File: src/rtl/async_event_sync_pkg.sv
// -----------------------------------------------------------------------------
// async_event_pkg
// Shared definitions for the multi-channel asynchronous event synchroniser:
//   - edge_mode_t     : per-channel edge selection encoding (2 bits)
//   - MIN_SYNC_STAGES : smallest synchroniser depth that is considered safe
//   - select_edge()   : maps a mode and the rise/fall detections to an event
// -----------------------------------------------------------------------------
package async_event_pkg;

  typedef enum logic [1:0] {
    EDGE_OFF  = 2'b00,
    EDGE_RISE = 2'b01,
    EDGE_FALL = 2'b10,
    EDGE_BOTH = 2'b11
  } edge_mode_t;

  localparam int MIN_SYNC_STAGES = 2;

  // Event selection for one channel. Bit 0 of the mode enables rising edges
  // and bit 1 enables falling edges, so EDGE_BOTH reports either.
  function automatic logic select_edge(input edge_mode_t m,
                                       input logic       rise,
                                       input logic       fall);
    logic ev;
    ev = 1'b0;
    case (m)
      EDGE_RISE: ev = rise;
      EDGE_FALL: ev = fall;
      EDGE_BOTH: ev = rise | fall;
      default:   ev = 1'b0;
    endcase
    return ev;
  endfunction

endpackage : async_event_pkg

File: src/rtl/async_event_sync_chan.sv
// -----------------------------------------------------------------------------
// event_sync_chan
// One channel of the asynchronous event synchroniser: a SYNC_STAGES-deep
// synchroniser chain, a history flop for edge detection, mode-selected edge
// event, a registered 1-cycle pulse, a saturating event counter and the
// sticky / overflow flags.
//
// Ports
//   clk            in   clock
//   rst_n          in   asynchronous active-low reset
//   async_i        in   asynchronous input (any time)
//   mode_i         in   edge mode: 00 off, 01 rise, 10 fall, 11 both
//   clr_i          in   synchronous clear of count / sticky / overflow
//   warmup_mask_i  in   high while the shared warm-up counter is running
//   level_o        out  synchronised level (last chain stage)
//   pulse_o        out  1-cycle event pulse
//   sticky_o       out  set on event, held until clr_i
//   overflow_o     out  set on an event while the count is saturated
//   count_o        out  saturating event count
// -----------------------------------------------------------------------------
module event_sync_chan
  import async_event_pkg::*;
#(
  parameter int SYNC_STAGES = 2,
  parameter int CNT_W       = 8
) (
  input  logic             clk,
  input  logic             rst_n,
  input  logic             async_i,
  input  logic [1:0]       mode_i,
  input  logic             clr_i,
  input  logic             warmup_mask_i,
  output logic             level_o,
  output logic             pulse_o,
  output logic             sticky_o,
  output logic             overflow_o,
  output logic [CNT_W-1:0] count_o
);

  localparam logic [CNT_W-1:0] CNT_MAX = '1;

  // Saturating increment: the counter holds at all-ones and never wraps.
  function automatic logic [CNT_W-1:0] sat_inc(input logic [CNT_W-1:0] v);
    logic [CNT_W-1:0] r;
    if (v == CNT_MAX) r = v;
    else              r = v + CNT_W'(1);
    return r;
  endfunction

  logic [SYNC_STAGES-1:0] sync_q, sync_d;
  logic                   hist_q;
  logic                   pulse_q, pulse_d;
  logic                   sticky_q, sticky_d;
  logic                   ovf_q, ovf_d;
  logic [CNT_W-1:0]       count_q, count_d;

  logic level;
  logic rise;
  logic fall;
  logic ev;

  // ---- synchroniser chain: bit 0 is the metastability capture flop ----
  assign sync_d = {sync_q[SYNC_STAGES-2:0], async_i};
  assign level  = sync_q[SYNC_STAGES-1];

  // ---- edge detect against the history flop ----
  // hist_q follows level every cycle regardless of mode, so switching the
  // mode never manufactures an edge.
  assign rise    = level & ~hist_q;
  assign fall    = ~level & hist_q;
  assign ev      = select_edge(edge_mode_t'(mode_i), rise, fall);
  assign pulse_d = ev & ~warmup_mask_i;

  // ---- counter / flags, updated on the same edge that raises the pulse ----
  // A clear in the same cycle as an event is applied first, so the event is
  // counted into a freshly cleared channel (count=1, overflow=0).
  always_comb begin
    count_d  = count_q;
    sticky_d = sticky_q;
    ovf_d    = ovf_q;
    if (clr_i) begin
      count_d  = '0;
      sticky_d = 1'b0;
      ovf_d    = 1'b0;
    end
    if (pulse_d) begin
      sticky_d = 1'b1;
      if (clr_i) begin
        count_d = CNT_W'(1);
      end else begin
        if (count_q == CNT_MAX) ovf_d = 1'b1;
        count_d = sat_inc(count_q);
      end
    end
  end

  always_ff @(posedge clk or negedge rst_n) begin
    if (!rst_n) begin
      sync_q   <= '0;
      hist_q   <= 1'b0;
      pulse_q  <= 1'b0;
      sticky_q <= 1'b0;
      ovf_q    <= 1'b0;
      count_q  <= '0;
    end else begin
      sync_q   <= sync_d;
      hist_q   <= level;
      pulse_q  <= pulse_d;
      sticky_q <= sticky_d;
      ovf_q    <= ovf_d;
      count_q  <= count_d;
    end
  end

  assign level_o    = level;
  assign pulse_o    = pulse_q;
  assign sticky_o   = sticky_q;
  assign overflow_o = ovf_q;
  assign count_o    = count_q;

endmodule : event_sync_chan

File: src/rtl/async_event_sync.sv
// -----------------------------------------------------------------------------
// async_event_sync
// Multi-channel asynchronous event synchroniser. Each channel brings an
// asynchronous level/toggle input into the clk domain, detects edges selected
// by a runtime mode and produces a 1-cycle pulse, a sticky flag, an overflow
// flag and a saturating event counter. A shared warm-up counter masks edge
// detection right after reset so inputs already high at release produce no
// event.
//
// Ports
//   clk        in   clock; all outputs registered on posedge clk
//   rst        in   asynchronous active-low reset
//   async_in   in   CHANNELS asynchronous inputs
//   mode       in   2*CHANNELS; channel i uses mode[2i+1:2i]
//   clr        in   CHANNELS synchronous clears of count/sticky/overflow
//   level_out  out  CHANNELS synchronised levels
//   pulse_out  out  CHANNELS 1-cycle event pulses
//   sticky     out  CHANNELS sticky event flags
//   overflow   out  CHANNELS overflow flags
//   count      out  CHANNELS*CNT_W; count[i*CNT_W +: CNT_W] is channel i
// -----------------------------------------------------------------------------
module async_event_sync
  import async_event_pkg::*;
#(
  parameter int CHANNELS    = 4,
  parameter int SYNC_STAGES = 2,
  parameter int CNT_W       = 8
) (
  input  logic                      clk,
  input  logic                      rst,
  input  logic [CHANNELS-1:0]       async_in,
  input  logic [2*CHANNELS-1:0]     mode,
  input  logic [CHANNELS-1:0]       clr,
  output logic [CHANNELS-1:0]       level_out,
  output logic [CHANNELS-1:0]       pulse_out,
  output logic [CHANNELS-1:0]       sticky,
  output logic [CHANNELS-1:0]       overflow,
  output logic [CHANNELS*CNT_W-1:0] count
);

  if (SYNC_STAGES < MIN_SYNC_STAGES) begin : g_bad_sync
    $error("async_event_sync: SYNC_STAGES must be at least 2");
  end
  if (CHANNELS < 1) begin : g_bad_chan
    $error("async_event_sync: CHANNELS must be at least 1");
  end
  if (CNT_W < 1) begin : g_bad_cnt
    $error("async_event_sync: CNT_W must be at least 1");
  end

  // Warm-up length SYNC_STAGES+1 covers the chain fill plus the history
  // flop, i.e. the first cycle in which a level present at reset release
  // could look like an edge.
  localparam int              WU_W    = $clog2(SYNC_STAGES + 2);
  localparam logic [WU_W-1:0] WU_LOAD = WU_W'(SYNC_STAGES + 1);

  logic [WU_W-1:0] warmup_q, warmup_d;
  logic            warmup_mask;

  // ---- warm-up counter: counts down once per cycle after reset release ----
  assign warmup_mask = (warmup_q != '0);
  assign warmup_d    = warmup_mask ? (warmup_q - WU_W'(1)) : warmup_q;

  always_ff @(posedge clk or negedge rst) begin
    if (!rst) warmup_q <= WU_LOAD;
    else      warmup_q <= warmup_d;
  end

  // ---- per-channel datapath ----
  for (genvar i = 0; i < CHANNELS; i++) begin : g_chan
    event_sync_chan #(
      .SYNC_STAGES (SYNC_STAGES),
      .CNT_W       (CNT_W)
    ) u_chan (
      .clk           (clk),
      .rst_n         (rst),
      .async_i       (async_in[i]),
      .mode_i        (mode[2*i +: 2]),
      .clr_i         (clr[i]),
      .warmup_mask_i (warmup_mask),
      .level_o       (level_out[i]),
      .pulse_o       (pulse_out[i]),
      .sticky_o      (sticky[i]),
      .overflow_o    (overflow[i]),
      .count_o       (count[i*CNT_W +: CNT_W])
    );
  end

endmodule : async_event_sync

File: config.mk
export PLATFORM = asap7
export DESIGN_NAME = async_event_sync
export DESIGN_NICKNAME = d
export VERILOG_FILES = /design/src/rtl/async_event_sync_pkg.sv /design/src/rtl/async_event_sync_chan.sv /design/src/rtl/async_event_sync.sv
export SDC_FILE = /design/constraint.sdc
export NUM_CORES = 1
export LEC_CHECK = 0
export BUFFER_PORTS_ARGS = -buffer_cell BUFx2_ASAP7_75t_R
export CAP_MARGIN = 20
export CORE_MARGIN = 1.2
export CORE_UTILIZATION = 56
export CORNER = TC
export CTS_CLUSTER_SIZE = 10
export DETAILED_ROUTE_END_ITERATION = 8
export GPL_TIMING_DRIVEN = 1
export PLACE_DENSITY = 0.82
export SYNTH_ARGS = -nofsm -noshare
export SYNTH_HDL_FRONTEND = slang
export SYNTH_HIERARCHICAL = 1
export SYNTH_MINIMUM_KEEP_SIZE = 0
export SYNTH_SLANG_ARGS = --single-unit
File: constraint.sdc
# times in ps, capacitances in fF
create_clock -name clk -period 280 [get_ports clk]
set_input_delay 42 -clock clk [delete_from_list [all_inputs] [get_ports clk]]
set_output_delay 42 -clock clk [all_outputs]
set_load 0.5 [all_outputs]
# == Yosys cells after proc, flatten, opt, wreduce, memory -nomap -nowiden ==
# Cells that the tools add are included.
# op_classes
n_addsub,5
n_mul,0
div,0
magnitude_cmp,0
eq_ne,20
n_shift,0
muxes,44
bitwise,25
reduce_logical,9
# ops
op,n
2-to-1 mux 8 bit,16
adder 8 x 1 -> 8 bit (second input constant),4
equality test 8 bit (second input constant),4
2-to-1 mux 1 bit,24
equality test 2 bit (second input constant),8
bitwise AND 1 bit,12
one-hot mux 1 bit (3 select lines),4
nonzero test 2 bit,5
NOT 1 bit,9
equality test 2 x 1 -> 1 bit (second input constant),4
!= test 2 bit (second input constant),4
AND reduction 2 bit,4
bitwise OR 1 bit,4
subtractor 2 x 1 -> 2 bit (second input constant),1
# word_totals
register_bits,58
latchBits,0
mem_bits_rw,0
romBits,0
out_inout_bits,48
wordCells,128
mem_count,0

# == Depth between registers and ports, before layout ==
# Gate-level depths: netlist (run 1).
# depth
ltp_word,7
depth_mapped,6
depth_no_buf,6

# == By module ==
# The synthesis (run 1) kept the hierarchy.
# modules_own_cells
module,n_inst,cells_per_inst,area_each_um2,seq_area_each_um2
event_sync_chan,4,72,10.439,5.307
async_event_sync,1,7,1.181,0.758

# == Worst setup path before layout (run 1) ==
# OpenSTA, ideal clock, no wires.
# synth_timing
path_kind,flip-flop to flip-flop
from,register warmup_q[0]
to,register g_chan[0].u_chan.count_q[7]
arrival_ps,240.2
slack_ps,15.5
path_stages_with_launch,7
path_buffers,1
path_cell_list,DFFASRHQNx1 > NAND2x1 > OR4x1 > AND2x4 > BUFx6f > OR4x2 > AOI21x1
# synth_between
elab_chain_cells,5
# synth_rtl
element,line,source
from (decl),async_event_sync.sv:57,"logic [WU_W-1:0] warmup_q, warmup_d;"
from (signal assigned),async_event_sync.sv:66,else warmup_q <= warmup_d;
nonzero test 2 bit (*),async_event_sync.sv:61,assign warmup_mask = (warmup_q != '0);
named net warmup_mask,async_event_sync.sv:58,logic warmup_mask;
NOT 1 bit (*),async_event_sync_chan.sv:72,assign pulse_d = ev & ~warmup_mask_i;
bitwise AND 1 bit (*),async_event_sync_chan.sv:72,
nonzero test 2 bit (no line),--,
AND reduction 2 bit (no line),--,
to (signal assigned),async_event_sync_chan.sv:111,count_q <= count_d;
to (decl),async_event_sync_chan.sv:55,"logic [CNT_W-1:0] count_q, count_d;"
# The timed path passes the listed nets; every way through them passes the cells marked *.
# A chain may end at the register's enable or synchronous reset.

# == Final worst setup path (run 1) ==
# layout_timing
from,register warmup_q[1]
to,register g_chan[1].u_chan.count_q[4]
# layout_between
elab_chain_cells,5
# layout_rtl
element,line,source
nonzero test 2 bit (*),async_event_sync.sv:61,
named net warmup_mask,async_event_sync.sv:58,
NOT 1 bit (*),async_event_sync_chan.sv:72,
bitwise AND 1 bit (*),async_event_sync_chan.sv:72,
named net g_chan[1].u_chan.pulse_d,async_event_sync_chan.sv:52,"logic pulse_q, pulse_d;"
nonzero test 2 bit (no line),--,
AND reduction 2 bit (no line),--,
to (signal assigned),async_event_sync_chan.sv:111,
to (decl),async_event_sync_chan.sv:55,
# Marked as above.

==> flow_metrics.env, run 1 <==
export IMPL_m3RoutedLength_microns=405
export IMPL_timing_reg2reg_setup_slack_ps=7
export IMPL_status="finished, final reports clean"
export IMPL_final_nets=467
export IMPL_min_period_over_period_pct=97.5
export IMPL_clock_tree_from_tritoncts="built"
export IMPL_detail_route_wirelength_microns=830
export IMPL_timing_critical_path_to_type="flop"
export IMPL_drt_vias_per_instance=6.33
export IMPL_path_clk_slew_ps=29
export IMPL_use_m4_pct=3.87
export IMPL_timing_fmax_mhz=3660
export IMPL_yosysMostFrequentCell="INVx1_ASAP7_75t_R"
export IMPL_use_m3_pct=15.9
export IMPL_worst_setup_path_start_kind="flop"
export IMPL_power_static_leakage_nw=40.9
export IMPL_ratio_of_cells_with_drive_above_1_in_the_final_layout_pct=37.8
export IMPL_postSynth_asyncResetShare_pct=100
export IMPL_core_area_sq_um=72.8
export IMPL_timing_worst_setup_path_type="flop to flop"
export IMPL_setup_total_negative_slack_ps=0
export IMPL_cellPowerDensity_mw_per_mm2=7780
export IMPL_yosysTopAreaCell="DFFASRHQNx1_ASAP7_75t_R"
export IMPL_die_height_microns=11.2
export IMPL_hold_path_startpoint="clr[1]"
export IMPL_clockBufferDepth=2
export IMPL_final_core_utilization_pct=75.7
export IMPL_number_of_top_level_pins=66
export IMPL_cell_depth_of_the_worst_min_delay_path=3
export IMPL_yosysTopAreaCellShare_pct=51.2
export IMPL_clockRootBuffer="BUFx2_ASAP7_75t_R"
export IMPL_dr_pass1_iters=4
export IMPL_setup_worst_path_start="warmup_q[1]"
export IMPL_hold_path_class="input port to flop"
export IMPL_synth_warnings=36
export IMPL_clock_latency_ps=62
export IMPL_tritoncts_num_buffers=9
export IMPL_slew_limit_headroom_pct=58.0
export IMPL_wirelength_m2_microns=289
export IMPL_drv_slew=0
export IMPL_worst_endpoint_required_ps=324
export IMPL_grt_busiest_layer="M2"
export IMPL_register_to_register_path_depth=6
export IMPL_cts_max_level=3
export IMPL_timing_final_crit_period_ps=273
export IMPL_drtIter0Drc=104
export IMPL_gpl_final_weighted_congestion=0.584
export IMPL_worst_endpoint_arrival_ps=317
export IMPL_ys_top_cells_by_area="DFFASRHQNx1_ASAP7_75t_R, INVx1_ASAP7_75t_R, OA211x2_ASAP7_75t_R"
export IMPL_syn_cell_area_sq_um=42.9
export IMPL_fillCellCount=348
export IMPL_ant_nets=0
export IMPL_fin_worst_skew_ps=6.03
export IMPL_rr_startpoint="warmup_q[1]"
export IMPL_final_cell_area_excluding_filler_cells_sq_um=55.1
export IMPL_worst_pin_slew_ps=134
export IMPL_m4_wirelength_microns=89
export IMPL_hpwlAfterDp_microns=615
export IMPL_cell_count_after_synthesis=295
export IMPL_grt_overflow=0
export IMPL_syn_to_final_growth_pct=28.3
export IMPL_yosys_most_used_dff="DFFASRHQNx1_ASAP7_75t_R"
export IMPL_hold_path_end="g_chan[1].u_chan/count_o[7]"
export IMPL_whs_ps=5.60
export IMPL_critPathMaxFanout=14
export IMPL_synthDistinctLibCells=24
export IMPL_synth_seq_area_share_pct=51.2
export IMPL_floorplan_initialDensity_pct=59.0
export IMPL_drv_max_cap_violation_count=0
export IMPL_hold_violations_final=0
export IMPL_grt_first_pass_wirelength_microns=1370
export IMPL_fraction_of_m2_tracks_used_by_global_routing_pct=17.9
export IMPL_synthTopCellsByCount="INVx1_ASAP7_75t_R, DFFASRHQNx1_ASAP7_75t_R, OR3x1_ASAP7_75t_R"
export IMPL_numPortBuffers=65
export IMPL_unrepaired_setup_endpoints_after_global_routing="false"
export IMPL_placement_cell_area_sq_um=52.4
export IMPL_antenna_cells=0
export IMPL_all_layer_gr_usage_pct=8.47
export IMPL_dr_total_vias=3253
export IMPL_reg2reg_to="g_chan[1].u_chan/count_o[4]"
export IMPL_die_width_microns=11.2
export IMPL_drc=0
export IMPL_rows=31
export IMPL_synth_seq_cells=58
export IMPL_via_count_of_the_first_global_routing_pass=3042
export IMPL_wl_per_cell_microns=1.61
export IMPL_cts_repair_timing_setup_buffer_count=0
export IMPL_fp_dieArea_sq_um=124
export IMPL_vdd_drop_max_v=0.00265
export IMPL_grt_max_degree=31
export IMPL_setup_viol=0
export IMPL_cts_sinks=58
export IMPL_synthesis_area_per_instance_sq_um=0.146
sequential cells by signal, summed over array words and instances (netlist names):
signal / flops
g_chan.u_chan/sync_q: 8
g_chan.u_chan/sticky_o: 4
g_chan.u_chan/hist_q: 4
warmup_q: 2
g_chan.u_chan/pulse_o: 4
g_chan.u_chan/count_o: 32
g_chan.u_chan/overflow_o: 4
metal layers:
metal,vias up,part of all wire (%)
M1,1230,-
M2,1746,35
M3,234,49
M4,43,11
M5,0,5.4
M6,0,0
M7,-,0
cells in the final DEF (no fill, tap or decap), drive strengths merged:
cell type / count
AND2: 9
AND3: 12
AND5: 4
AO21: 12
AOI21: 8
BUF: 116
DFFASRHQN: 58
INV: 77
NAND2: 1
NOR2: 13
NOR3: 4
OA211: 12
OAI21: 12
OR3: 20
OR4: 24
OR5: 12
TIEHI: 58
logic make-up after synthesis:
family / share of synthesized area, %
DFF: 51.2
AOI/OAI and AO/OA: 11.1
and+or+nand+nor: 25.2
other: 0.509
buffers and inverters: 12.0
through the flow:
| step | setup slack [ps] | cells | total power [mW] |
|---|---|---|---|
| after floorplan | 15.5 | 348 | 0.217 |
| after global placement | 16.4 | 487 | 0.240 |
| after detailed placement | 10.6 | 487 | 0.241 |
| after CTS | 4.30 | 514 | 0.429 |
| after global routing | 0.312 | 514 | 0.442 |
| final | 6.95 | 514 | 0.429 |
repair_timing:
item / in CTS / in global routing
endpoints found under the setup margin: 0 / 2
hold endpoints to repair: 27 / 0
hold buffers: 13 / 0
gates resized for setup: 0 / 1
area by class of cell:
| type | count | area, sq um | area share [%] |
|---|---|---|---|
| timing repair buffer | 102 | 7.84 | 14.2 |
| tap | 62 | 1.81 | 3.28 |
| clock buffer | 14 | 1.65 | 2.99 |
| inverter | 77 | 3.62 | 6.56 |
| sequential | 58 | 22.0 | 39.9 |
| multi-input combinational | 143 | 15.7 | 28.4 |
| tie | 58 | 2.54 | 4.60 |
how the worst max path moves through the flow:
stage / to / slack [ps] / cells after the start
floorplan: g_chan[0].u_chan/count_o[7] / 16 / 6
global placement: g_chan[1].u_chan/count_o[4] / 16 / 6
detailed placement: g_chan[1].u_chan/count_o[4] / 11 / 6
CTS: g_chan[1].u_chan/count_o[4] / 4 / 6
global route: g_chan[1].u_chan/count_o[4] / 0.3 / 6
finish: g_chan[1].u_chan/count_o[4] / 7 / 6
worst max-delay path: stages, from the launching register on:
cell                     delay (ps)
DFFASRHQNx1_ASAP7_75t_R          71
NAND2x2_ASAP7_75t_R              22
OR4x1_ASAP7_75t_R                44
AND2x4_ASAP7_75t_R               33
INVx3_ASAP7_75t_R                16
AND5x1_ASAP7_75t_R               41
OA211x2_ASAP7_75t_R              27
power by group:
group	internal, mW	switching (mW)	total [mW]
Sequential	0.166	0.00511	0.171
Combinational	0.0300	0.0388	0.0688
Clock	0.103	0.0857	0.189
Total	0.299	0.130	0.429
Power figures use the tool's default switching activity.
==> inputs of run 2 (changes only) <==
--- a/config.mk
+++ b/config.mk
@@ -7,13 +7,13 @@
 export LEC_CHECK = 0
 export BUFFER_PORTS_ARGS = -buffer_cell BUFx2_ASAP7_75t_R
 export CAP_MARGIN = 20
-export CORE_MARGIN = 1.2
 export CORE_UTILIZATION = 56
 export CORNER = TC
 export CTS_CLUSTER_SIZE = 10
 export DETAILED_ROUTE_END_ITERATION = 8
 export GPL_TIMING_DRIVEN = 1
 export PLACE_DENSITY = 0.82
+export SLEW_MARGIN = 15
 export SYNTH_ARGS = -nofsm -noshare
 export SYNTH_HDL_FRONTEND = slang
 export SYNTH_HIERARCHICAL = 1
==> flow_metrics.env, run 2 (synthesis results as in run 1) <==
export IMPL_status="finished, final reports clean"
export IMPL_hold_path_class="input port to flop"
export IMPL_cell_depth_of_the_worst_min_delay_path=3
export IMPL_antenna_cells=0
export IMPL_final_nets=472
export IMPL_m3RoutedLength_microns=406
export IMPL_rr_startpoint="warmup_q[0]"
export IMPL_slowest_delay_ps=72
export IMPL_via_count_of_the_first_global_routing_pass=3011
export IMPL_grt_overflow=0
export IMPL_clockRootBuffer="BUFx2_ASAP7_75t_R"
export IMPL_worst_pin_slew_ps=74.8
export IMPL_worst_setup_path_start_kind="flop"
export IMPL_m4_wirelength_microns=85
export IMPL_post_layout_nonfiller_instances=523
export IMPL_timing_critical_path_to_type="flop"
export IMPL_critical_path_top_delay_family="simple AND/OR/NAND/NOR gates"
export IMPL_largest_register_ffs=32
export IMPL_timing_worst_setup_path_type="flop to flop"
export IMPL_numPortBuffers=65
export IMPL_register_to_register_path_depth=6
export IMPL_timing_fmax_mhz=3680
export IMPL_hold_path_startpoint="clr[3]"
export IMPL_core_area_sq_um=75.1
export IMPL_rows=32
export IMPL_final_core_utilization_pct=73.6
export IMPL_all_layer_gr_usage_pct=9.19
export IMPL_dr_pass1_iters=3
export IMPL_die_width_microns=10.8
export IMPL_die_height_microns=10.8
export IMPL_grt_max_degree=26
export IMPL_hpwlAfterDp_microns=615
export IMPL_cts_sinks=58
export IMPL_ant_nets=0
export IMPL_worst_endpoint_required_ps=325
export IMPL_detail_route_wirelength_microns=809
export IMPL_wl_per_cell_microns=1.55
export IMPL_drc=0
export IMPL_worst_endpoint_arrival_ps=317
export IMPL_min_period_over_period_pct=97.2
export IMPL_timing_final_crit_period_ps=272
export IMPL_gpl_final_weighted_congestion=0.553
export IMPL_floorplan_initialDensity_pct=57.2
export IMPL_clock_latency_ps=63
export IMPL_fp_dieArea_sq_um=116
export IMPL_drtIter0Drc=79
export IMPL_whs_ps=5.87
export IMPL_mostFrequentLayoutCell="BUFx2_ASAP7_75t_R"
export IMPL_slew_limit_headroom_pct=76.6
export IMPL_grt_first_pass_wirelength_microns=1340
export IMPL_timing_reg2reg_setup_slack_ps=8
export IMPL_cts_repair_timing_setup_buffer_count=0
export IMPL_drt_vias_per_instance=6.23
export IMPL_crit_slowest_cell="DFFASRHQNx1_ASAP7_75t_R"
export IMPL_drv_max_cap_violation_count=0
export IMPL_hold_path_end="g_chan[3].u_chan/overflow_o"
export IMPL_critPathMaxFanout=14
export IMPL_fin_worst_skew_ps=6.86
export IMPL_ratio_of_cells_with_drive_above_1_in_the_final_layout_pct=38.8
export IMPL_leading_cell_types_in_the_layout_fill_and_taps_excluded="BUFx2_ASAP7_75t_R, INVx1_ASAP7_75t_R, DFFASRHQNx1_ASAP7_75t_R, TIEHIx1_ASAP7_75t_R, BUFx3_ASAP7_75t_R"
export IMPL_critical_path_n_buffers_inverters=1
export IMPL_number_of_top_level_pins=66
export IMPL_hold_violations_final=0
export IMPL_setup_viol=0
export IMPL_drv_slew=0
export IMPL_reg2reg_to="g_chan[1].u_chan/count_o[4]"
export IMPL_clockBufferDepth=2
export IMPL_cellPowerDensity_mw_per_mm2=7360
export IMPL_path_clk_slew_ps=30
export IMPL_tritoncts_num_buffers=9
export IMPL_syn_to_final_growth_pct=28.8
export IMPL_vdd_drop_max_v=0.00211
export IMPL_dr_total_vias=3258
export IMPL_power_static_leakage_nw=40.8
export IMPL_p_total_mw=0.407
export IMPL_placed_instances=489
export IMPL_path_cells="NAND2x2 -> OR4x1 -> AND2x4 -> INVx3 -> AND5x1 -> OA211x2"
export IMPL_fillCellCount=398
export IMPL_setup_total_negative_slack_ps=0
export IMPL_unrepaired_setup_endpoints_after_global_routing="false"
export IMPL_cts_max_level=3
export IMPL_wirelength_m2_microns=274
export IMPL_clock_tree_from_tritoncts="built"
==> run 2: cell count changes in the layout (fill, tap and decap cells not counted) <==
cell                delta
AND2x4_ASAP7_75t_R     -1
INVx4_ASAP7_75t_R      +2
BUFx2_ASAP7_75t_R      +7
BUFx3_ASAP7_75t_R      +1
BUFx8_ASAP7_75t_R      -1
INVx3_ASAP7_75t_R      +1
BUFx6f_ASAP7_75t_R     -1
BUFx10_ASAP7_75t_R     -2
AND2x6_ASAP7_75t_R     +1
==> run 2: stage by stage <==
step	instance area [sq um]	setup slack [ps]
after floorplan	45.3	15.5
after global placement	52.4	16.1
after detailed placement	52.4	11.4
after CTS	55.0	3.93
after global routing	55.3	0.861
final	55.3	7.91
==> run 2: where the power goes <==
group          switching [mW]  internal (mW)  total, mW
Clock                  0.0931         0.0734      0.167
Sequential            0.00508          0.165      0.170
Combinational          0.0391         0.0307     0.0699
Total                   0.137          0.270      0.407
==> run 2: final cells by class <==
class                   count  area [sq um]  share of cell area, %
clock buffers              13          1.21                   2.19
clock inverters             3         0.248                  0.448
inverters                  77          3.62                   6.54
multi-input cells         143          15.7                   28.4
flip-flops and latches     58          22.0                   39.8
well taps                  64          1.87                   3.37
tie cells                  58          2.54                   4.59
repair buffers            107          8.15                   14.7
==> run 2: tightest hold or removal path: cells and delay by family <==
kind / cells / cell delay [ps]
buffers and inverters: 2 / 34
AO/OA/AOI/OAI: 1 / 9
==> run 2: worst max-delay path by stage <==
stage	start	to	slack, ps	cells past startpoint
after floorplan	warmup_q[0]	g_chan[0].u_chan/count_o[7]	16	6
after global placement	warmup_q[0]	g_chan[1].u_chan/count_o[4]	16	6
after detailed placement	warmup_q[0]	g_chan[1].u_chan/count_o[4]	11	6
after CTS	warmup_q[1]	g_chan[3].u_chan/count_o[4]	4	6
after global routing	warmup_q[1]	g_chan[3].u_chan/count_o[4]	0.9	6
final	warmup_q[0]	g_chan[1].u_chan/count_o[4]	8	6
==> run 2: layer usage <==
layer | GRT usage, % | vias up | share of wire (%)
M2 | 20.0 | 1753 | 34
M6 | 0 | 0 | 0
M4 | 3.62 | 47 | 11
M5 | 3.80 | 0 | 5.2
M1 | - | 1242 | -
M7 | 0 | - | 0
M3 | 18.0 | 216 | 50
==> run 2: repair_timing <==
action | 4_1_cts | 5_1_grt
gates resized for setup | 0 | 2
hold buffers | 15 | 3
endpoints found under the hold margin | 23 | 4
endpoints found under the setup margin | 0 | 4
==> inputs of run 3 (changes only) <==
--- a/config.mk
+++ b/config.mk
@@ -12,6 +12,7 @@
 export CTS_CLUSTER_SIZE = 10
 export DETAILED_ROUTE_END_ITERATION = 8
 export GPL_TIMING_DRIVEN = 1
+export HOLD_SLACK_MARGIN = 8.0
 export PLACE_DENSITY = 0.82
 export SLEW_MARGIN = 15
 export SYNTH_ARGS = -nofsm -noshare
==> flow_metrics.env, run 3 (synthesis results as in run 1) <==
export IMPL_fillCellCount=398
export IMPL_all_layer_gr_usage_pct=9.27
export IMPL_hold_violations_final=0
export IMPL_slew_limit_headroom_pct=76.7
export IMPL_hold_path_class="input port to async pin"
export IMPL_drt_vias_per_instance=6.15
export IMPL_crit_slowest_cell="DFFASRHQNx1_ASAP7_75t_R"
export IMPL_post_layout_nonfiller_instances=527
export IMPL_clock_latency_ps=63
export IMPL_path_cells="NAND2x2 -> OR4x1 -> AND2x4 -> INVx3 -> AND5x1 -> OA211x2"
export IMPL_rows=32
export IMPL_critPathMaxFanout=14
export IMPL_fin_worst_skew_ps=6.82
export IMPL_cts_max_level=3
export IMPL_grt_overflow=0
export IMPL_timing_fmax_mhz=3650
export IMPL_ff_latch_area_sq_um=22.0
export IMPL_numPortBuffers=65
export IMPL_leading_cell_types_in_the_layout_fill_and_taps_excluded="BUFx2_ASAP7_75t_R, INVx1_ASAP7_75t_R, DFFASRHQNx1_ASAP7_75t_R, TIEHIx1_ASAP7_75t_R, BUFx3_ASAP7_75t_R"
export IMPL_die_height_microns=10.8
export IMPL_clockRootBuffer="BUFx2_ASAP7_75t_R"
export IMPL_via_count_of_the_first_global_routing_pass=3018
export IMPL_setup_viol=0
export IMPL_multi_input_comb_area_sq_um=15.7
export IMPL_whs_ps=13.0
export IMPL_setup_total_negative_slack_ps=0
export IMPL_placement_cell_area_sq_um=52.4
export IMPL_timing_worst_setup_path_type="flop to flop"
export IMPL_worst_endpoint_required_ps=325
export IMPL_ant_nets=0
export IMPL_status="finished, final reports clean"
export IMPL_drv_slew=0
export IMPL_unrepaired_setup_endpoints_after_global_routing="false"
export IMPL_worst_setup_path_start_kind="flop"
export IMPL_pre_cts_ws_ps=11.4
export IMPL_floorplan_initialDensity_pct=57.2
export IMPL_cts_repair_timing_setup_buffer_count=0
export IMPL_final_nets=476
export IMPL_tritoncts_num_buffers=9
export IMPL_path_clk_slew_ps=32
export IMPL_core_area_sq_um=75.1
export IMPL_detail_route_wirelength_microns=818
export IMPL_hpwlAfterDp_microns=615
export IMPL_grt_first_pass_wirelength_microns=1350
export IMPL_final_critical_path_setup_slack_ps=5.92
export IMPL_critical_path_n_buffers_inverters=1
export IMPL_cts_sinks=58
export IMPL_min_period_over_period_pct=97.9
export IMPL_die_width_microns=10.8
export IMPL_dr_total_vias=3241
export IMPL_dr_pass1_iters=4
export IMPL_critical_path_top_delay_family="simple AND/OR/NAND/NOR gates"
export IMPL_gpl_final_weighted_congestion=0.553
export IMPL_number_of_top_level_pins=66
export IMPL_clockBufferDepth=2
export IMPL_worst_endpoint_arrival_ps=319
export IMPL_timing_critical_path_to_type="flop"
export IMPL_largest_register_ffs=32
export IMPL_final_cell_area_excluding_filler_cells_sq_um=55.6
export IMPL_p_total_mw=0.408
export IMPL_worst_pin_slew_ps=74.4
export IMPL_wl_per_cell_microns=1.55
export IMPL_placed_instances=489
export IMPL_drc=0
export IMPL_critical_path_cell_count=6
export IMPL_ratio_of_cells_with_drive_above_1_in_the_final_layout_pct=39.3
export IMPL_drtIter0Drc=81
export IMPL_vdd_drop_max_v=0.00214
export IMPL_clock_tree_from_tritoncts="built"
export IMPL_fp_dieArea_sq_um=116
export IMPL_timing_final_crit_period_ps=274
export IMPL_syn_to_final_growth_pct=29.4
export IMPL_register_to_register_path_depth=6
export IMPL_mostFrequentLayoutCell="BUFx2_ASAP7_75t_R"
export IMPL_antenna_cells=0
export IMPL_cellPowerDensity_mw_per_mm2=7340
export IMPL_power_static_leakage_nw=41.0
export IMPL_grt_max_degree=26
export IMPL_slowest_delay_ps=72
export IMPL_drv_max_cap_violation_count=0
export IMPL_final_core_utilization_pct=74.0
==> run 3: changes by cell type in the layout (fill, tap and decap cells not counted) <==
| cell | previous run | this run |
|---|---|---|
| BUFx2_ASAP7_75t_R | 94 | 98 |
| AND2x4_ASAP7_75t_R | 8 | 9 |
| AND2x6_ASAP7_75t_R | 1 | 0 |
==> run 3: area by class of cell <==
cell class              instances  area share (%)
flip-flops and latches         58            39.6
inverters                      77            6.51
repair buffers                111            15.2
clock buffers                  13            2.18
multi-input cells             143            28.2
well taps                      64            3.36
clock inverters                 3           0.446
tie cells                      58            4.57
==> run 3: worst reg2reg max path: cells and delay by family (launching register included) <==
kind / cells / stage delay [ps]
compound gates: 1 / 27
buf+inv: 1 / 18
flops: 1 / 72
simple gates: 4 / 140
==> run 3: power by group <==
part / switching (mW) / internal [mW] / total (mW)
Sequential: 0.00507 / 0.165 / 0.170
Clock: 0.0932 / 0.0734 / 0.167
Combinational: 0.0395 / 0.0313 / 0.0708
Total: 0.138 / 0.270 / 0.408
==> run 3: per-layer routing <==
layer	global-route usage [%]	routed length, microns	vias up
M3	18.2	414	212
M5	3.84	43	0
M6	0	0	0
M1	-	-	1250
M2	20.1	278	1730
M7	0	0	-
M4	3.59	81	49
==> run 3: path summary, 6_finish.rpt <==
path / from / end / slack, ps
max reg2reg: warmup_q[1] / g_chan[3].u_chan/count_o[4] / 6
min reg2reg: g_chan[2].u_chan/sync_q[0] / g_chan[2].u_chan/sync_q[1] / 40
min in group clk: clr[2] / g_chan[2].u_chan/count_o[7] / 19
max: warmup_q[1] / g_chan[3].u_chan/count_o[4] / 6
min: rst / g_chan[0].u_chan/sync_q[1] / 13
max in group asynchronous: rst / warmup_q[0] / 224
==> run 3: timing repair <==
item                                    in CTS  in global routing
endpoints found under the setup margin       0                  4
gates resized for setup                      0                  1
hold buffers                                18                  4
endpoints found under the hold margin       23                  4
